<file path="config.mk">
export PLATFORM = asap7
export DESIGN_NAME = instr_encoder_loader
export DESIGN_NICKNAME = d
export VERILOG_FILES = /design/src/rtl/instr_encoder_loader_pkg.sv /design/src/rtl/instr_encoder_loader_pack.sv /design/src/rtl/instr_encoder_loader.sv
export SDC_FILE = /design/constraint.sdc
export NUM_CORES = 1
export LEC_CHECK = 0
export BUFFER_PORTS_ARGS = -buffer_cell BUFx4_ASAP7_75t_R
export CORE_UTILIZATION = 32
export CORNER = BC
export CTS_CLUSTER_DIAMETER = 15
export DETAILED_ROUTE_END_ITERATION = 10
export SYNTH_ARGS = -nofsm -noshare
export SYNTH_HDL_FRONTEND = slang
export SYNTH_SLANG_ARGS = --single-unit
</file>
<file path="constraint.sdc">
# times in ps, capacitances in fF
create_clock -name clk -period 285 [get_ports clk]
set_clock_uncertainty 5 [all_clocks]
set_input_delay 28.5 -clock clk [delete_from_list [all_inputs] [get_ports clk]]
set_output_delay 28.5 -clock clk [all_outputs]
set_load 1 [all_outputs]
</file>
<file path="src/rtl/instr_encoder_loader_pkg.sv">
// Shared picoMIPS instruction definitions: opcodes, field layout and entry-field encodings.
// Both the decoder and the encoder loader import this so the word layout is defined once.
package instr_encoder_loader_pkg;

  localparam int OPC_W = 3;
  localparam int REG_W = 3;
  localparam int IMM_W = 8;

  localparam int IMM_LSB = 0;
  localparam int RS_LSB  = IMM_LSB + IMM_W;
  localparam int RD_LSB  = RS_LSB + REG_W;
  localparam int OPC_LSB = RD_LSB + REG_W;
  localparam int INSTR_W = OPC_LSB + OPC_W;

  localparam logic [2:0] OP_NOP   = 3'b000;
  localparam logic [2:0] OP_ADD   = 3'b001;
  localparam logic [2:0] OP_ADDI  = 3'b010;
  localparam logic [2:0] OP_MULI  = 3'b011;
  localparam logic [2:0] OP_INPUT = 3'b100;
  localparam logic [2:0] OP_HOLD  = 3'b101;

  localparam logic [1:0] FS_OPC   = 2'd0;
  localparam logic [1:0] FS_REGS  = 2'd1;
  localparam logic [1:0] FS_IMM   = 2'd2;
  localparam logic [1:0] FS_WRITE = 2'd3;

  function automatic logic op_legal(input logic [2:0] op);
    return op <= OP_HOLD;
  endfunction

  function automatic logic op_no_operands(input logic [2:0] op);
    return (op == OP_NOP) || (op == OP_HOLD);
  endfunction

  function automatic logic op_has_imm(input logic [2:0] op);
    return (op == OP_ADDI) || (op == OP_MULI);
  endfunction

endpackage

</file>
<file path="src/rtl/instr_encoder_loader_pack.sv">
// Combinational instruction packer: fields in, word out, with fields unused by the
// opcode forced to zero so the stored program is canonical.
module instr_pack
  import instr_encoder_loader_pkg::*;
#(
  parameter int OPW  = 3,
  parameter int REGW = 3,
  parameter int IMMW = 8
) (
  input  logic [OPW-1:0]            opc,
  input  logic [REGW-1:0]           rd,
  input  logic [REGW-1:0]           rs,
  input  logic [IMMW-1:0]           imm,
  output logic [OPW+2*REGW+IMMW-1:0] word
);

  logic [REGW-1:0] rd_z;
  logic [REGW-1:0] rs_z;
  logic [IMMW-1:0] imm_z;

  always_comb begin
    rd_z  = rd;
    rs_z  = rs;
    imm_z = imm;
    if (opc == OPW'(OP_NOP) || opc == OPW'(OP_HOLD)) begin
      rd_z  = '0;
      rs_z  = '0;
      imm_z = '0;
    end else if (opc == OPW'(OP_ADD) || opc == OPW'(OP_INPUT)) begin
      imm_z = '0;
    end
    if (opc == OPW'(OP_INPUT)) rs_z = '0;
  end

  assign word = {opc, rd_z, rs_z, imm_z};

endmodule

</file>
<file path="src/rtl/instr_encoder_loader.sv">
// Switch-driven instruction entry FSM: collects opcode/regs/imm fields on strobe
// pulses and writes packed words into program RAM while load mode is held.
module instr_encoder_loader
  import instr_encoder_loader_pkg::*;
#(
  parameter int OPW  = 3,
  parameter int REGW = 3,
  parameter int IMMW = 8,
  parameter int AW   = 5,
  parameter int WRAP = 0
) (
  input  logic                        clk,
  input  logic                        reset,
  input  logic                        load_en,
  input  logic [7:0]                  SW,
  input  logic                        strobe,
  output logic                        prog_we,
  output logic [AW-1:0]               prog_addr,
  output logic [OPW+2*REGW+IMMW-1:0]  prog_wdata,
  output logic [1:0]                  field_sel,
  output logic [AW:0]                 count,
  output logic                        full,
  output logic                        err
);

  typedef enum logic [2:0] {S_IDLE, S_OPC, S_REGS, S_IMM, S_WRITE} state_t;

  localparam logic [AW-1:0] ADDR_MAX = '1;
  localparam logic [AW:0]   CNT_MAX  = {1'b1, {AW{1'b0}}};

  state_t          state;
  logic [OPW-1:0]  opc_q, nx_opc;
  logic [REGW-1:0] rd_q, rs_q, nx_rd, nx_rs;
  logic [IMMW-1:0] imm_q, nx_imm;
  logic [OPW+2*REGW+IMMW-1:0] word_nx;
  logic            fire;

  // Fields as they will be after this edge, so the word registers in the same cycle.
  always_comb begin
    nx_opc = opc_q;
    nx_rd  = rd_q;
    nx_rs  = rs_q;
    nx_imm = imm_q;
    case (state)
      S_OPC: begin
        nx_opc = SW[OPW-1:0];
        nx_rd  = '0;
        nx_rs  = '0;
        nx_imm = '0;
      end
      S_REGS: begin
        nx_rd  = SW[2*REGW-1:REGW];
        nx_rs  = SW[REGW-1:0];
        nx_imm = '0;
      end
      S_IMM:   nx_imm = SW[IMMW-1:0];
      default: ;
    endcase
  end

  always_comb begin
    fire = 1'b0;
    if (load_en && strobe) begin
      case (state)
        S_OPC:   fire = !full && op_legal(3'(SW[OPW-1:0])) && op_no_operands(3'(SW[OPW-1:0]));
        S_REGS:  fire = !op_has_imm(3'(opc_q));
        S_IMM:   fire = 1'b1;
        default: fire = 1'b0;
      endcase
    end
  end

  instr_pack #(.OPW(OPW), .REGW(REGW), .IMMW(IMMW)) u_pack (
    .opc  (nx_opc),
    .rd   (nx_rd),
    .rs   (nx_rs),
    .imm  (nx_imm),
    .word (word_nx)
  );

  always_ff @(posedge clk or posedge reset) begin
    if (reset) begin
      state      <= S_IDLE;
      opc_q      <= '0;
      rd_q       <= '0;
      rs_q       <= '0;
      imm_q      <= '0;
      prog_we    <= 1'b0;
      prog_addr  <= '0;
      prog_wdata <= '0;
      field_sel  <= FS_OPC;
      count      <= '0;
      full       <= 1'b0;
      err        <= 1'b0;
    end else begin
      prog_we <= 1'b0;
      if (!load_en) begin
        state     <= S_IDLE;
        field_sel <= FS_OPC;
      end else begin
        case (state)
          S_IDLE: begin
            state     <= S_OPC;
            field_sel <= FS_OPC;
            prog_addr <= '0;
            count     <= '0;
            full      <= 1'b0;
            err       <= 1'b0;
          end
          S_OPC: if (strobe && !full) begin
            opc_q <= nx_opc;
            rd_q  <= '0;
            rs_q  <= '0;
            imm_q <= '0;
            if (!op_legal(3'(SW[OPW-1:0]))) begin
              err <= 1'b1;
            end else begin
              err <= 1'b0;
              if (op_no_operands(3'(SW[OPW-1:0]))) begin
                state     <= S_WRITE;
                field_sel <= FS_WRITE;
              end else begin
                state     <= S_REGS;
                field_sel <= FS_REGS;
              end
            end
          end
          S_REGS: if (strobe) begin
            rd_q  <= nx_rd;
            rs_q  <= nx_rs;
            imm_q <= '0;
            if (op_has_imm(3'(opc_q))) begin
              state     <= S_IMM;
              field_sel <= FS_IMM;
            end else begin
              state     <= S_WRITE;
              field_sel <= FS_WRITE;
            end
          end
          S_IMM: if (strobe) begin
            imm_q     <= nx_imm;
            state     <= S_WRITE;
            field_sel <= FS_WRITE;
          end
          S_WRITE: begin
            state     <= S_OPC;
            field_sel <= FS_OPC;
            if (count != CNT_MAX) count <= count + 1'b1;
            if (prog_addr == ADDR_MAX) begin
              if (WRAP != 0) prog_addr <= '0;
              else           full      <= 1'b1;
            end else begin
              prog_addr <= prog_addr + 1'b1;
            end
          end
          default: state <= S_IDLE;
        endcase
        if (fire) begin
          prog_we    <= 1'b1;
          prog_wdata <= word_nx;
        end
      end
    end
  end

endmodule

</file>
<file path="asap7_excerpts/config.mk">
# From asap7/config.mk (excerpt)
# A value set with ?= is a default, which the design's own settings replace.
export DONT_USE_CELLS          = *x1p*_ASAP7* *xp*_ASAP7*
export DONT_USE_CELLS          += SDF* ICG*
export IO_PLACER_H             ?= M4
export IO_PLACER_V             ?= M5
export MIN_ROUTING_LAYER       ?= M2
export MIN_CLK_ROUTING_LAYER   ?= M4
export MAX_ROUTING_LAYER       ?= M7
</file>
<file path="asap7_excerpts/tech.lef">
# From asap7/lef/asap7_tech_1x_201209.lef (excerpt)
LAYER M1
  TYPE ROUTING ;
  DIRECTION VERTICAL ;
  PITCH 0.036 ;
  WIDTH 0.018 ;
END M1
LAYER M2
  TYPE ROUTING ;
  DIRECTION HORIZONTAL ;
  WIDTH 0.018 ;
  PITCH 0.045 0.036 ;
END M2
LAYER M3
  TYPE ROUTING ;
  DIRECTION VERTICAL ;
  PITCH 0.036 ;
  WIDTH 0.018 ;
END M3
LAYER M4
  TYPE ROUTING ;
  DIRECTION HORIZONTAL ;
  PITCH 0.048 ;
  WIDTH 0.024 ;
END M4
LAYER M5
  TYPE ROUTING ;
  DIRECTION VERTICAL ;
  PITCH 0.048 ;
  WIDTH 0.024 ;
END M5
LAYER M6
  TYPE ROUTING ;
  DIRECTION HORIZONTAL ;
  PITCH 0.064 ;
  WIDTH 0.032 ;
END M6
LAYER M7
  TYPE ROUTING ;
  DIRECTION VERTICAL ;
  PITCH 0.064 ;
  WIDTH 0.032 ;
  TYPE ROUTING ;
  DIRECTION VERTICAL ;
END M7
# From asap7/lef/asap7sc7p5t_28_R_1x_220121a.lef (excerpt)
SITE asap7sc7p5t
  CLASS CORE ;
  SIZE 0.054 BY 0.270 ;
END asap7sc7p5t
</file>
<file path="asap7_excerpts/setRC.tcl">
# From asap7/setRC.tcl (excerpt)
# kohm/um and fF/um, for estimates until the routed wires are extracted.
set_layer_rc -layer M2 -resistance 4.62311E-02 -capacitance 1.84542E-01
set_layer_rc -layer M3 -resistance 3.63251E-02 -capacitance 1.53955E-01
set_layer_rc -layer M4 -resistance 2.03083E-02 -capacitance 1.89434E-01
set_layer_rc -layer M5 -resistance 1.93005E-02 -capacitance 1.71593E-01
set_layer_rc -layer M6 -resistance 1.18619E-02 -capacitance 1.76146E-01
set_layer_rc -layer M7 -resistance 1.25311E-02 -capacitance 1.47030E-01
set_wire_rc -signal -resistance 3.23151E-02 -capacitance 1.73323E-01
set_wire_rc -clock -resistance 5.13971E-02 -capacitance 1.44549E-01
</file>
<file path="asap7_excerpts/cells.lib">
/* Parts of the Liberty data used for synthesis and timing (excerpt, values as in the source). It
   holds, for a selection of cell families, the type with the most instances after synthesis of the
   first run. Some cells of the worst setup path after layout of the first run are included. Delay
   tables are given for some arcs of that path. Of an arc's conditions, only those that set its
   delay on the path are kept. The other tables are samples, cut to their first index points. All
   files have the units and conditions of the first. Everything else is left out. */
/* asap7/lib/NLDM/asap7sc7p5t_AO_RVT_FF_nldm_211120.lib.gz */
library (asap7sc7p5t_AO_RVT_FF_nldm_211120) {
  delay_model : table_lookup;
  capacitive_load_unit (1,ff);
  leakage_power_unit : "1pW";
  time_unit : "1ps";
  voltage_unit : "1V";
  nom_temperature : 0;
  nom_voltage : 0.77;
  operating_conditions (PVT_0P77V_0C) {
    process : 1;
    temperature : 0;
    voltage : 0.77;
  }
  lu_table_template (delay_template_7x7_x1) {
    variable_1 : input_net_transition;
    variable_2 : total_output_net_capacitance;
  }
  cell (AOI21x1_ASAP7_75t_R) {
    area : 0.11664;
    pin (Y) {
      direction : output;
      function : "(!A1 * !B) + (!A2 * !B)";
      timing () {
        related_pin : "B";
        timing_sense : negative_unate;
        timing_type : combinational;
        when : "(A1 * !A2)";
        cell_rise (delay_template_7x7_x1) {
          index_1 ("5, 10, 20, 40, 80, 160, 320");
          index_2 ("0.36, 0.72, 1.44, 2.88, 5.76, 11.52, 23.04");
          values ( \
            "6.58224, 7.57425, 9.47029, 13.229, 20.5693, 35.1955, 64.3612", \
            "8.05003, 9.04459, 10.9626, 14.6989, 22.0752, 36.696, 65.8836", \
            "10.1169, 11.4443, 13.8547, 17.8818, 25.2913, 39.8242, 68.9943", \
            "12.9424, 14.6526, 17.8209, 23.0963, 31.6689, 46.3363, 75.462", \
            "16.785, 19.029, 23.0274, 29.9133, 41.2563, 59.0409, 88.1461", \
            "22.3696, 25.2988, 30.3598, 39.3327, 54.1722, 77.5126, 113.554", \
            "30.5717, 34.2711, 40.972, 52.4448, 71.599, 102.22, 149.492" \
          );
        }
      }
    }
    pin (A1) {
      direction : input;
      capacitance : 1.23979;
    }
    pin (A2) {
      direction : input;
      capacitance : 1.08977;
    }
    pin (B) {
      direction : input;
      capacitance : 1.24162;
    }
  }
}
/* asap7/lib/NLDM/asap7sc7p5t_INVBUF_RVT_FF_nldm_220122.lib.gz */
library (asap7sc7p5t_INVBUF_RVT_FF_nldm_211120) {
  power_lut_template (power_template_7x7_x1) {
    variable_1 : input_transition_time;
    variable_2 : total_output_net_capacitance;
  }
  cell (INVx1_ASAP7_75t_R) {
    area : 0.04374;
    leakage_power () {
      value : 32.6162;
    }
    pin (Y) {
      direction : output;
      function : "!A";
      internal_power () {
        related_pin : "A";
        rise_power (power_template_7x7_x1) {
          index_1 ("5, 10");
          index_2 ("0.72, 1.44, 2.88");
          values ( \
            "0.156114, 0.160783, 0.164614", \
            "0.150311, 0.153121, 0.155965" \
          );
        }
      }
    }
    pin (A) {
      direction : input;
      capacitance : 0.683716;
    }
  }
}
/* asap7/lib/NLDM/asap7sc7p5t_OA_RVT_FF_nldm_211120.lib.gz */
library (asap7sc7p5t_OA_RVT_FF_nldm_211120) {
  lu_table_template (delay_template_7x7_x1) {
    variable_1 : input_net_transition;
    variable_2 : total_output_net_capacitance;
  }
  cell (OA211x2_ASAP7_75t_R) {
    area : 0.11664;
    pin (Y) {
      direction : output;
      function : "(A1 * B * C) + (A2 * B * C)";
      timing () {
        related_pin : "B";
        timing_sense : positive_unate;
        timing_type : combinational;
        when : "(A1 * A2 * C)";
        cell_fall (delay_template_7x7_x1) {
          index_1 ("5, 10, 20, 40, 80, 160, 320");
          index_2 ("1.44, 2.88, 5.76, 11.52, 23.04, 46.08, 92.16");
          values ( \
            "25.5709, 28.4498, 33.0229, 40.6906, 54.6497, 81.6411, 135.344", \
            "27.1545, 30.0301, 34.6137, 42.2793, 56.2518, 83.2508, 136.919", \
            "30.2822, 33.1619, 37.7473, 45.4664, 59.4371, 86.4662, 140.152", \
            "37.2423, 40.0897, 44.6696, 52.339, 66.1468, 93.1346, 146.809", \
            "48.6831, 51.7503, 56.5542, 64.3494, 78.3568, 105.297, 158.872", \
            "65.2794, 68.6959, 73.9071, 82.1731, 96.3258, 123.216, 176.919", \
            "90.0987, 93.9446, 99.7867, 108.586, 123.282, 150.49, 204.032" \
          );
        }
      }
    }
    pin (A1) {
      direction : input;
      capacitance : 0.541166;
    }
    pin (A2) {
      direction : input;
      capacitance : 0.570419;
    }
    pin (B) {
      direction : input;
      capacitance : 0.437017;
    }
    pin (C) {
      direction : input;
      capacitance : 0.447261;
    }
  }
}
/* asap7/lib/NLDM/asap7sc7p5t_SIMPLE_RVT_FF_nldm_211120.lib.gz */
library (asap7sc7p5t_SIMPLE_RVT_FF_nldm_250407) {
  cell (NAND2x1_ASAP7_75t_R) {
    area : 0.08748;
    cell_leakage_power : 73.0228;
    leakage_power () {
      value : 73.0228;
    }
    pin (Y) {
      direction : output;
      function : "(!A) + (!B)";
    }
    pin (A) {
      direction : input;
      capacitance : 1.07898;
    }
    pin (B) {
      direction : input;
      capacitance : 1.08055;
    }
  }
}
/* asap7/lib/NLDM/asap7sc7p5t_SEQ_RVT_FF_nldm_220123.lib */
library (asap7sc7p5t_SEQ_RVT_FF_nldm_220123) {
  lu_table_template (delay_template_7x7) {
    variable_1 : input_net_transition;
    variable_2 : total_output_net_capacitance;
  }
  power_lut_template (passive_power_template_7x1) {
    variable_1 : input_transition_time;
  }
  cell (DFFASRHQNx1_ASAP7_75t_R) {
    area : 0.37908;
    leakage_power () {
      value : 190.671;
    }
    pin (QN) {
      direction : output;
      function : "IQN";
      timing () {
        related_pin : "CLK";
        timing_sense : non_unate;
        timing_type : rising_edge;
        cell_rise (delay_template_7x7) {
          index_1 ("5, 10, 20, 40, 80, 160, 320");
          index_2 ("0.72, 1.44, 2.88, 5.76, 11.52, 23.04, 46.08");
          values ( \
            "36.9439, 40.4758, 46.3054, 55.9834, 72.4464, 103.23, 163.707", \
            "38.459, 42.001, 47.8334, 57.5094, 74.0094, 104.727, 165.441", \
            "41.1668, 44.7092, 50.5411, 60.2201, 76.7139, 107.432, 168.159", \
            "45.1073, 48.6359, 54.4694, 64.1477, 80.6348, 111.372, 172.001", \
            "50.24, 53.786, 59.6159, 69.2883, 85.7843, 116.456, 177.253", \
            "56.9003, 60.432, 66.263, 75.9417, 92.3965, 123.158, 183.723", \
            "64.9872, 68.507, 74.3301, 83.9773, 100.474, 131.281, 191.669" \
          );
        }
      }
    }
    pin (CLK) {
      direction : input;
      capacitance : 0.503152;
      internal_power () {
        when : "(!D * !RESETN * !SETN * !QN)";
        rise_power (passive_power_template_7x1) {
          index_1 ("5, 10, 20");
          values ( \
            "0.3345, 0.32966, 0.324972" \
          );
        }
      }
    }
    pin (D) {
      direction : input;
      capacitance : 0.623429;
    }
    pin (RESETN) {
      direction : input;
      capacitance : 0.802909;
    }
    pin (SETN) {
      direction : input;
      capacitance : 1.16446;
    }
    ff (IQN,IQNN) {
      clear : "!SETN";
      clocked_on : "CLK";
      next_state : "!D";
      preset : "!RESETN";
    }
  }
}
</file>
# Word-level counts from Yosys, hierarchy flattened
# Index checks and enable logic that the tools add are counted.
[op_classes] add_sub_neg=2 order_cmp=1 n_eq_ne=23 mux=47 reduce_logical=29
[op_table] operator="$mux W3" n=14
[op_table] operator="$mux W8" n=5
[op_table] operator="$pmux W3 S2" n=4
[op_table] operator="$pmux W8 S3" n=1
[op_table] operator="$pmux W8 S2" n=1
[op_table] operator="$reduce_and A3 Y1" n=5
[op_table] operator="$eq A3 B2 Y1 const B" n=4
[op_table] operator="$eq A3 B3 Y1 const B" n=4
[op_table] operator="$mux W2" n=6
[op_table] operator="$ne A2 B2 Y1 const B" n=6
[op_table] operator="$ne A3 B3 Y1 const B" n=4
[op_table] operator="$pmux W3 S4" n=1
[op_table] operator="$pmux W6 S2" n=1
[op_table] operator="$pmux W5 S2" n=1
[op_table] operator="$reduce_and A5 Y1" n=2
[op_table] operator="$logic_not A3 Y1" n=3
[op_table] operator="$pmux W2 S4" n=1
[op_table] operator="$reduce_and A4 Y1" n=2
[op_table] operator="$mux W1" n=7
[op_table] operator="$add A6 B1 Y6 const B" n=1
[op_table] operator="$eq A3 B1 Y1 const B" n=2
[op_table] operator="$mux W6" n=1
[op_table] operator="$ne A6 B6 Y1 const B" n=1
[op_table] operator="$reduce_bool A2 Y1" n=3
[op_table] operator="13 further kinds" n=22
[word_totals] register_bits=53 input_bits=12

# Depth between registers and ports, before layout
# Gate-level depths: netlist of the first run.
[logic_depth] depth_word=7 mapped_depth=8 mapped_depth_nobuf=6

# By module
# From an unflattened synthesis of the first run, not the netlist that was laid out.
[unflattened] cells_unflattened=328 hier_area_um2=44.046
[by_module_without_submodules] module="instr_encoder_loader" n_inst=1 cells_each=306 area_per_inst_um2=41.801 seq_area_each_um2=20.091
[by_module_without_submodules] module="instr_pack" n_inst=1 cells_each=22 area_per_inst_um2=2.245 seq_area_each_um2=0.000

# Least setup slack after synthesis of the first run
# OpenSTA, ideal clock, no wires.
[synth_timing] path_kind="register to register" from="register state[0]" to="register prog_wdata[2]" arrival_ps=192.5 required_ps=265.4 path_slack_ps=72.9 path_stages_with_launch=7 n_path_buf=1 period_less_slack_ps=212.1 path_cell_list="DFFASRHQNx1 > INVx1 > AND5x2 > AOI22x1 > INVx6 > BUFx12f > OA21x2"
[synth_between] elab_chain_cells=6 word_cells_on_any_way=17 cone_classes="6 x eq/ne; 6 x mux; 5 x reduce/logical"
[synth_lines] item="from (decl)" line="instr_encoder_loader.sv:31" rtl="state_t state;"
[synth_lines] item="from (signal assigned)" line="instr_encoder_loader.sv:83" rtl="state <= S_IDLE;"
[synth_lines] item="from (signal assigned)" line="instr_encoder_loader.sv:98" rtl="state <= S_IDLE;"
[synth_lines] item="from (signal assigned)" line="instr_encoder_loader.sv:103" rtl="state <= S_OPC;"
[synth_lines] item="$eq A3 B1 Y1" line="instr_encoder_loader.sv:44, instr_encoder_loader.sv:64"
[synth_lines] item="$mux W3" line="instr_encoder_loader.sv:44" rtl="case (state)"
[synth_lines] item="$eq A3 B1 Y1 / $eq A3 B3 Y1 (equally long branches)" line="instr_encoder_loader_pack.sv:29" rtl="end else if (opc == OPW'(OP_ADD) || opc == OPW'(OP_INPUT)) begin"
[synth_lines] item="$logic_or A1 B1 Y1" line="instr_encoder_loader_pack.sv:29"
[synth_lines] item="$mux W8" line="instr_encoder_loader_pack.sv:29"
[synth_lines] item="$mux W8" line="instr_encoder_loader_pack.sv:25" rtl="if (opc == OPW'(OP_NOP) || opc == OPW'(OP_HOLD)) begin"
[synth_lines] item="to (signal assigned)" line="instr_encoder_loader.sv:160" rtl="prog_wdata <= word_nx;"
[synth_lines] item="to (decl)" line="instr_encoder_loader.sv:19" rtl="output logic [OPW+2*REGW+IMMW-1:0] prog_wdata,"
# Parallel ways exist; a longest one is shown, timed or not.
# A chain may end at the register's enable or synchronous reset.

# Final worst setup path of the first run
[layout_timing] from="register state[1]" to="register prog_wdata[16]"
[layout_between] elab_chain_cells=4 word_cells_on_any_way=7 cone_classes="3 x eq/ne; 3 x mux; 1 x reduce/logical"
[layout_lines] item="$eq A3 B2 Y1 / $eq A3 B1 Y1 (equally long branches)" line="instr_encoder_loader.sv:64, instr_encoder_loader.sv:44"
[layout_lines] item="$pmux W1 S3" line="instr_encoder_loader.sv:64" rtl="case (state)"
[layout_lines] item="$mux W1" line="instr_encoder_loader.sv:63" rtl="if (load_en && strobe) begin"
[layout_lines] item="$reduce_and A2 Y1 (no line)"
# Parallel ways exist; a longest one is shown, timed or not.

# Use of the excerpt's cells after synthesis of the first run
[synth_cells_by_type] cell_type="DFFASRHQNx1" n=45 area_um2=17.059
[synth_cells_by_type] cell_type="INVx1" n=45 area_um2=1.968
[synth_cells_by_type] cell_type="NAND2x1" n=22 area_um2=1.925
[synth_cells_by_type] cell_type="AOI21x1" n=10 area_um2=1.166
[synth_cells_by_type] cell_type="OA211x2" n=2 area_um2=0.233
[synth_cells_by_type] cell_type="other types (27)" n=141 area_um2=14.944
[synth_cells_by_type] cell_type="all cells" n=265 area_um2=37.296

# Worst setup path after layout of the first run, arc by arc
# Loads are pin plus wire capacitance. Wire resistance can move a delay away from a plain table lookup.
[layout_path_start] path_kind="register to register" launch_clock_arrival_ps=41.6
[layout_path_arcs] cell_type="DFFASRHQNx1" arc="CLK -> QN" edge_in_out="rise -> rise" input_wire_delay_ps=0.0 in_slew_ps=18.8 output_load_fF=8.88 arc_delay_ps=68.6
[layout_path_arcs] cell_type="INVx1" arc="A -> Y" edge_in_out="rise -> fall" input_wire_delay_ps=0.4 in_slew_ps=63.8 output_load_fF=4.66 arc_delay_ps=28.0
[layout_path_arcs] cell_type="AND3x1" arc="A -> Y" edge_in_out="fall -> fall" input_wire_delay_ps=0.3 in_slew_ps=38.8 output_load_fF=1.40 arc_delay_ps=19.2
[layout_path_arcs] cell_type="AOI22x1" arc="A2 -> Y" edge_in_out="fall -> rise" input_wire_delay_ps=0.1 in_slew_ps=10.1 output_load_fF=11.32 arc_delay_ps=35.9
[layout_path_arcs] cell_type="INVx6" arc="A -> Y" edge_in_out="rise -> fall" input_wire_delay_ps=2.8 in_slew_ps=75.9 output_load_fF=28.79 arc_delay_ps=28.7
[layout_path_arcs] cell_type="OA211x2" arc="B -> Y" edge_in_out="fall -> fall" input_wire_delay_ps=6.1 in_slew_ps=48.8 output_load_fF=1.32 arc_delay_ps=39.5
[layout_path_arcs] cell_type="AOI21x1" arc="B -> Y" edge_in_out="fall -> rise" input_wire_delay_ps=0.1 in_slew_ps=11.1 output_load_fF=0.69 arc_delay_ps=9.2
[layout_capture] arrival_ps=280.5 required_ps=309.3 path_slack_ps=28.8

==> impl_metrics.tcl, run 1 <==
set metrics [dict create \
    status "complete, no violations" \
    io_buffers 44 \
    postCtsSetupBuffers 0 \
    crit_start "state[1]$_DFFE_PP0P_" \
    fin_crit_sh 0.8988 \
    grt_max_degree 46 \
    drv_cap 0 \
    rows 39 \
    detail_route.wl_per_cell_um 1.698 \
    die_width_um 12.80 \
    cp_num_buf_inv 2 \
    clk_latency_ps 44 \
    crit_path_cell_trace "INVx1, AND3x1, AOI22x1, INVx6, OA211x2, AOI21x1" \
    slew_headroom 0.6812 \
    seq_area_um2 17.06 \
    ctsResizeCount 0 \
    finalHoldViolCount 0 \
    core_area_um2 113.2 \
    synth_top_area_frac 0.4574 \
    cts.sinks 45 \
    yosysSeqAreaShare 0.4574 \
    synth-seq-cells 45 \
    cts_tree "built" \
    vias_per_cell 5.988 \
    post-dp-hpwl_um 545.4 \
    clockRootBuffer "BUFx4" \
    synthArstFlopShare 1.000 \
    firstDrtPassIters 4 \
    hold_path.class "primary input to flip-flop" \
    setup_viol 0 \
    crit_slowest_cell "DFFASRHQNx1" \
    rsz0062_at_grt "false" \
    cp_slowest_stage_delay_ps 69 \
    h-tree-depth 2 \
    clockBufferDepth 2 \
    grt_use_total 0.05528 \
    critPathKind "flip-flop to flip-flop" \
    hp-start "SW[0]" \
    cp_max_fo 27 \
    hold_buffers 0 \
    die-area_um2 163.7 \
    yosys_warnings 1 \
    drc 0 \
    die_h_um 12.80 \
    finalSetupTns_ps 0 \
    netlist-cell-type-count 32 \
    drive_gt1_frac 0.2358 \
    fmax_mhz 3904 \
    overflow 0 \
    cpLargestDelayFamily "compound AO/OA/AOI/OAI gates" \
    whs_ps 2.788 \
    grt_pass1_vias 2484 \
    worstMarginPinSlew_ps 102.0 \
    multi_input_area_um2 16.62 \
    netlist_area_um2 37.30 \
    synth_ff_type "DFFASRHQNx1" \
    n_fill_cell 615 \
    gp_congestion 0.5191 \
    critPathCaptureType "flip-flop" \
    final_nets 363 \
    path_clk_slew_ps 20 \
    wl_um 730 \
    initial_core_util 0.3296 \
    stdcell_area_um2 45.90 \
    synth_cells 265 \
    io_pins 45 \
    drtIter0Drc 61 \
    synthTopCellsByArea "DFFASRHQNx1, OAI21x1, INVx1" \
    diodes 0 \
    p_per_area_mw_per_mm2 22930 \
    syn_to_final_growth_pct 23.06 \
    cp-start-kind "flip-flop" \
    min_period_ps 256.2 \
    p_total_w 0.001052 \
    final_util 0.4056 \
    cellLeakagePower_nw 22.32 \
    numCtsBuffers 5 \
    slew_viol_final 0 \
    antenna_left 0 \
    avgSynthCellArea_um2 0.1407 \
    arrival_ps 281 \
    critPathRequiredTime_ps 309 \
    num_vias 2575 \
    vdd_drop_max_mv 7.055 \
    yosys.area.top_type "DFFASRHQNx1" \
    reg2reg_from "state[1]$_DFFE_PP0P_" \
    place_area_um2 44.94 \
    grt_pass1_wl_um 1196 \
]
==> stage by stage <==
step           cells  setup WS, ps
6_report         430         28.84
2_1_floorplan    309         72.88
5_1_grt          430         19.45
3_3_place_gp     422         40.84
3_5_place_dp     422         37.75
4_1_cts          430         35.51
==> cell type report <==
type | count | share of cell area
Sequential cell | 45 | 0.3717
Multi-Input combinational cell | 159 | 0.3621
Timing Repair Buffer | 49 | 0.1074
Tap cell | 78 | 0.04956
Inverter | 46 | 0.04543
Tie cell | 45 | 0.04288
Clock buffer | 7 | 0.01874
Clock inverter | 1 | 0.002224
==> sequential cells by signal, indices dropped and copies added (netlist names), 2 cells and up <==
| name | cells |
|---|---|
| prog_wdata | 17 |
| count | 6 |
| prog_addr | 5 |
| opc_q | 3 |
| rd_q | 3 |
| rs_q | 3 |
| state | 3 |
| field_sel | 2 |
==> cells in the mapped netlist (2+ instances only) <==
library cell	instances
NAND2x1	22
AO21x1	18
NOR2x1	9
AND4x1	5
OR4x1	3
AO22x1	4
OAI21x1	21
INVx1	45
BUFx12f	2
OA21x2	11
OA211x2	2
BUFx2	10
DFFASRHQNx1	45
XOR2x2	2
AOI22x1	2
AOI21x1	10
AND3x1	14
AND2x2	6
OR3x1	14
AO32x1	3
AO221x1	6
==> worst paths after layout <==
| kind | to | slack [ps] | cells past startpoint |
|---|---|---|---|
| min in group asynchronous | opc_q[2]$_DFFE_PP0P_ | 16 | 3 |
| setup reg to reg | prog_wdata[16]$_DFFE_PP0P_ | 29 | 6 |
| max in group asynchronous | prog_we$_DFF_PP0_ | 236 | 3 |
| hold reg to reg | err$_DFFE_PP0P_ | 33 | 1 |
| setup / recovery | prog_wdata[16]$_DFFE_PP0P_ | 29 | 6 |
| hold / removal | opc_q[0]$_DFFE_PP0P_ | 3 | 2 |
==> report_power, final <==
part	switching [W]	leakage (nW)	internal, W	total, W
Sequential	0.0000643	4.97	0.000320	0.000384
Clock	0.0000808	0.766	0.0000766	0.000157
Combinational	0.000257	16.6	0.000254	0.000510
==> logic make-up (layout without fill, tap and decap cells) <==
logic type,Yosys count,after routing,synth area share
xor+xnor,3,3,0.01290
other cells,1,45,0.001173
flops,45,45,0.4574
compound gates,78,78,0.2361
buf+inv,60,103,0.09578
simple gates,78,78,0.1966
==> cells in the final DEF, fill, tap and decap left out, types with 2 or more instances in the layout <==
master       count
AND2x2           6
AND3x1          14
AND4x1           5
AO21x1          18
AO221x1          6
AO22x1           4
AO32x1           3
AOI21x1         10
AOI22x1          2
BUFx3            5
BUFx4           49
BUFx8            2
DFFASRHQNx1     45
INVx1           45
NAND2x1         22
NOR2x1           9
OA211x2          2
OA21x2          11
OAI21x1         21
OR3x1           14
OR4x1            3
TIEHIx1         45
XOR2x2           2
==> worst reg2reg max path: stages (launching register included) <==
cell and delay [ps]:
DFFASRHQNx1 69, INVx1 28, AND3x1 20, AOI22x1 36, INVx6 31, OA211x2 46
AOI21x1 9
==> routing by layer <==
layer | GRT usage | wire (um)
M2 | 0.1229 | 285
M3 | 0.1143 | 369
M4 | 0.02162 | 60
M5 | 0.01079 | 15
M6 | 0 | 0
M7 | 0 | 0
(Power assumes the default switching activity.)
==> inputs of run 2 (changes only) <==
--- a/config.mk
+++ b/config.mk
@@ -6,10 +6,13 @@
 export NUM_CORES = 1
 export LEC_CHECK = 0
 export BUFFER_PORTS_ARGS = -buffer_cell BUFx4_ASAP7_75t_R
+export CELL_PAD_IN_SITES_DETAIL_PLACEMENT = 0
+export CELL_PAD_IN_SITES_GLOBAL_PLACEMENT = 1
 export CORE_UTILIZATION = 32
 export CORNER = BC
 export CTS_CLUSTER_DIAMETER = 15
 export DETAILED_ROUTE_END_ITERATION = 10
+export PLACE_DENSITY_LB_ADDON = 0.1
 export SYNTH_ARGS = -nofsm -noshare
 export SYNTH_HDL_FRONTEND = slang
 export SYNTH_SLANG_ARGS = --single-unit
==> run 2 against run 1 <==
Net effect: global-route usage increased by 0.39 points; clock-buffer cell count unchanged; die area unchanged; cell count unchanged; non-clock buffer count increased by 1; design area decreased by 0.25%; setup slack improved by 19 ps; critical endpoint is now rd_q[2]$_DFFE_PP0P_; highest routed layer unchanged.
==> impl_metrics.tcl, run 2 (synthesized netlist as in run 1, its figures left out) <==
set metrics [dict create \
    layout_common_cells "BUFx4, INVx1, DFFASRHQNx1, TIEHIx1, NAND2x1" \
    grt_max_degree 46 \
    post-dp-hpwl_um 573.5 \
    fmax_mhz 4211 \
    drtIter0Drc 34 \
    grt_pass1_wl_um 1235 \
    wl_um 781 \
    pwr-share-clk 0.133 \
    largest_reg_flops 17 \
    diodes 0 \
    critPathCaptureType "flip-flop" \
    antenna_left 0 \
    critPathKind "flip-flop to flip-flop" \
    path_clk_slew_ps 19 \
    gp_congestion 0.5313 \
    final_nets 364 \
    hold_path.class "primary input to flip-flop" \
    min_period_ps 237.5 \
    p_switching_w 0.0003981 \
    die-area_um2 163.7 \
    hold_buffers 0 \
    arrival_ps 270 \
    grt_use_total 0.05914 \
    clockBufferDepth 2 \
    setup_viol 0 \
    initial_core_util 0.3296 \
    core_area_um2 113.2 \
    cp-start-kind "flip-flop" \
    p_sw_frac 0.3845 \
    share_seq_of_total_power 0.373 \
    internal_power_w 0.0006371 \
    p_per_area_mw_per_mm2 22610 \
    cts_tree "built" \
    syn_to_final_growth_pct 22.75 \
    cp_max_fo 17 \
    numCtsBuffers 5 \
    top_regs "prog_wdata (17), count (6), prog_addr (5)" \
    stdcell_area_um2 45.78 \
    p_comb_frac 0.495 \
    worstMarginPinSlew_ps 103.0 \
    place_area_um2 45.02 \
    io_buffers 44 \
    critPathRequiredTime_ps 317 \
    die_h_um 12.80 \
    n_fill_cell 606 \
    firstDrtPassIters 3 \
    overflow 0 \
    regMostFlops "prog_wdata" \
    whs_ps 3.273 \
    finalHoldViolCount 0 \
    seq_area_um2 17.06 \
    num_vias 2668 \
    cts.sinks 45 \
    rsz0062_at_grt "false" \
    wl_m4_um 50 \
    status "complete, no violations" \
    rows 39 \
    post-route-worst-setup-slack_ps 47.54 \
    drv_cap 0 \
    vdd_drop_max_mv 7.031 \
    vias_per_cell 6.205 \
    fin_crit_sh 0.8332 \
    clockRootBuffer "BUFx4" \
    io_pins 45 \
    drt-m2-wl_um 325 \
    slew_headroom 0.6780 \
    detail_route.wl_per_cell_um 1.816 \
    drc 0 \
    drive_gt1_frac 0.2358 \
    place_ws_ps 52.42 \
    slew_viol_final 0 \
    layout_commonest_cell "BUFx4" \
    die_width_um 12.80 \
    finalSetupTns_ps 0 \
    postCtsSetupBuffers 0 \
    ctsResizeCount 0 \
    cellLeakagePower_nw 22.28 \
    h-tree-depth 2 \
    clk_latency_ps 43 \
    dr_wl_m3_um 388 \
    grt_pass1_vias 2430 \
    multi_input_area_um2 16.62 \
]
## run 2: path summary, 6_finish.rpt
kind,depth (start not counted),slack (ps),to,startpoint
max,6,48,rd_q[2]$_DFFE_PP0P_,state[1]$_DFFE_PP0P_
min,2,3,opc_q[1]$_DFFE_PP0P_,SW[1]
max reg2reg,6,48,rd_q[2]$_DFFE_PP0P_,state[1]$_DFFE_PP0P_
max in group asynchronous,3,236,err$_DFFE_PP0P_,reset
min reg2reg,1,33,err$_DFFE_PP0P_,err$_DFFE_PP0P_
min in group asynchronous,3,17,prog_wdata[7]$_DFFE_PP0P_,reset
## run 2: stage by stage
| step | utilization | total power [W] | cells |
|---|---|---|---|
| finish | 0.4046 | 0.001035 | 430 |
| global route | 0.4046 | 0.001080 | 430 |
| CTS | 0.4046 | 0.001047 | 430 |
| detailed placement | 0.3979 | 0.0009112 | 423 |
| global placement | 0.3979 | 0.0009113 | 423 |
| floorplan | - | 0.0007706 | 309 |
## run 2: power by group through the flow
stage / Sequential (W) / Combinational (W) / Clock [W]
floorplan: 0.000381 / 0.000389 / 0
global placement: 0.000394 / 0.000517 / 0
detailed placement: 0.000394 / 0.000517 / 0
CTS: 0.000387 / 0.000518 / 0.000141
global route: 0.000392 / 0.000542 / 0.000147
finish: 0.000386 / 0.000512 / 0.000137
## run 2: per-layer routing
layer / part of all wire / global-route usage
M2: 0.42 / 0.1363
M6: 0 / 0
M3: 0.50 / 0.1182
M4: 0.064 / 0.01967
M7: 0 / 0
M5: 0.022 / 0.01530
## run 2: final cells by class
cell class,count,area share
multi-input combinational,159,0.3631
tie,45,0.04299
tap,78,0.04968
sequential,45,0.3726
timing repair buffer,50,0.1096
clock buffer,7,0.01656
inverter,46,0.04554
## run 2: critical path, cell delays in order, from the launching register on
cell and delay, ps:
DFFASRHQNx1 69, NAND2x1 33, NOR2x1 16, BUFx3 27, AO21x1 32, NAND2x1 34, AOI21x1 11
==> inputs of run 3 (changes only) <==
==> constraint.sdc (replaced) <==
# times in ps, capacitances in fF
create_clock -name clk -period 210 [get_ports clk]
set_clock_uncertainty 5 [all_clocks]
set_input_delay 21 -clock clk [delete_from_list [all_inputs] [get_ports clk]]
set_output_delay 21 -clock clk [all_outputs]
set_load 1 [all_outputs]
==> run 3 against run 2 <==
Net effect: cell count is 4.7% higher; setup slack worse by 41 ps; global-route usage is 0.37 points higher; first-iteration DRC count is 15% higher; routed wire length is 3.3% higher; sequential share of layout area is 1.5 points lower; clock-buffer cell count is 1 lower; largest power group unchanged.
==> impl_metrics.tcl, run 3 (synthesized netlist as in run 1, its figures left out) <==
set metrics [dict create \
    final_nets 383 \
    cp-start-kind "flip-flop" \
    h-tree-depth 2 \
    hp-start "SW[6]" \
    die_h_um 12.80 \
    cts_tree "built" \
    cpLargestDelayFamily "simple AND/OR/NAND/NOR gates" \
    finalHoldViolCount 0 \
    fmax_mhz 4910 \
    cp_num_buf_inv 3 \
    largest_reg_flops 17 \
    drtIter0Drc 39 \
    vias_per_cell 6.091 \
    grt_max_degree 46 \
    initial_core_util 0.3296 \
    drive_gt1_frac 0.2796 \
    place_ws_ps 9.935 \
    syn_to_final_growth_pct 27.99 \
    antenna_left 0 \
    rsz0062_at_grt "false" \
    slew_headroom 0.6525 \
    fin_crit_sh 0.9698 \
    num_vias 2741 \
    grt_pass1_wl_um 1307 \
    diodes 0 \
    hold_path.class "primary input to flip-flop" \
    layout_commonest_cell "BUFx4" \
    r2r_cells 7 \
    clockBufferDepth 2 \
    crit_path_cell_trace "BUFx3, INVx1, BUFx3, AND3x1, NAND2x1, OAI21x1, OA21x2" \
    finalSetupTns_ps 0 \
    critPathCaptureType "flip-flop" \
    cp.depth 7 \
    wl_um 807 \
    clk_latency_ps 43 \
    postCtsSetupBuffers 0 \
    vdd_drop_max_mv 9.019 \
    cp_max_fo 8 \
    detail_route.wl_per_cell_um 1.793 \
    core_area_um2 113.2 \
    status "complete, no violations" \
    worstMarginPinSlew_ps 111.2 \
    top_regs "prog_wdata (17), count (6), prog_addr (5)" \
    min_period_ps 203.7 \
    reg2reg_from "state[1]$_DFFE_PP0P_" \
    crit_slowest_cell "DFFASRHQNx1" \
    setup_viol 0 \
    regMostFlops "prog_wdata" \
    crit_start "state[1]$_DFFE_PP0P_" \
    io_pins 45 \
    critPathRequiredTime_ps 236 \
    cellLeakagePower_nw 24.46 \
    cp_slowest_stage_delay_ps 47 \
    critPathKind "flip-flop to flip-flop" \
    io_buffers 44 \
    layout_common_cells "BUFx4, DFFASRHQNx1, TIEHIx1, INVx1, NAND2x1" \
    cts.sinks 45 \
    drc 0 \
    post-route-worst-setup-slack_ps 6.333 \
    post-dp-hpwl_um 589.2 \
    overflow 0 \
    clockRootBuffer "BUFx4" \
    crit_top_cell "BUFx3" \
    grt_pass1_vias 2543 \
    grt_use_total 0.06287 \
    rows 39 \
    die-area_um2 163.7 \
    p_per_area_mw_per_mm2 31130 \
    holdPathStages 4 \
    arrival_ps 229 \
    numCtsBuffers 5 \
    path_clk_slew_ps 20 \
    die_width_um 12.80 \
    gp_congestion 0.5172 \
    slew_viol_final 0 \
    firstDrtPassIters 3 \
    drv_cap 0 \
]
-- run 3: changes by cell type in the layout (fill, tap and decap cells not counted) --
cell,previous run,this run
BUFx6f,0,3
BUFx12,0,1
BUFx8,1,0
BUFx2,1,2
INVx2,0,1
BUFx3,6,20
INVx3,0,2
INVx1,45,44
-- run 3: area by class of cell --
class,instances,area (um2)
multi-input cells,159,16.62
tie cells,45,1.968
flip-flops and latches,45,17.06
fillers,601,65.42
inverters,46,2.100
well taps,78,2.274
repair buffers,69,6.823
clock buffers,6,0.7436
clock inverters,2,0.1458
-- run 3: worst reg2reg max path, stage delays in order (launching register included) --
cell	delay (ps)
DFFASRHQNx1	47
BUFx3	23
INVx1	13
BUFx3	17
AND3x1	44
NAND2x1	15
OAI21x1	10
OA21x2	17
-- run 3: what timing repair did --
action	in CTS	in global routing
endpoints found under the hold margin	2	0
resized for setup	0	0
hold buffers	2	0
-- run 3: final timing paths --
kind	endpoint	slack [ps]
max	prog_wdata[7]$_DFFE_PP0P_	6
min reg2reg	prog_wdata[12]$_DFFE_PP0P_	33
min in group asynchronous	prog_wdata[6]$_DFFE_PP0P_	7
min	prog_wdata[6]$_DFFE_PP0P_	2
max reg2reg	prog_wdata[7]$_DFFE_PP0P_	6
max in group asynchronous	opc_q[0]$_DFFE_PP0P_	165
-- run 3: per-stage QoR --
stage                     area, um2    util  std cells  power (W)  hold slack (ps)
after floorplan               39.23       -        309   0.001047            18.92
after global placement        46.70  0.4127        440   0.001293            33.08
after detailed placement      46.70  0.4127        440   0.001296            33.28
after CTS                     47.73  0.4219        450   0.001502            1.174
after global routing          47.73  0.4219        450   0.001552           0.9227
final                         47.73  0.4219        450   0.001486            2.341
-- run 3: metal layers --
layer	global-route usage	up-vias	routed length [um]
M4	0.01846	25	61
M6	0	0	0
M2	0.1503	1523	340
M5	0.01781	0	21
M7	0	-	0
M1	-	1059	-
M3	0.1219	134	383
-- run 3: report_power, final --
group | switching (W) | internal [W]
clock network | 0.000112 | 0.0000945
logic | 0.000381 | 0.000393
registers | 0.0000715 | 0.000435
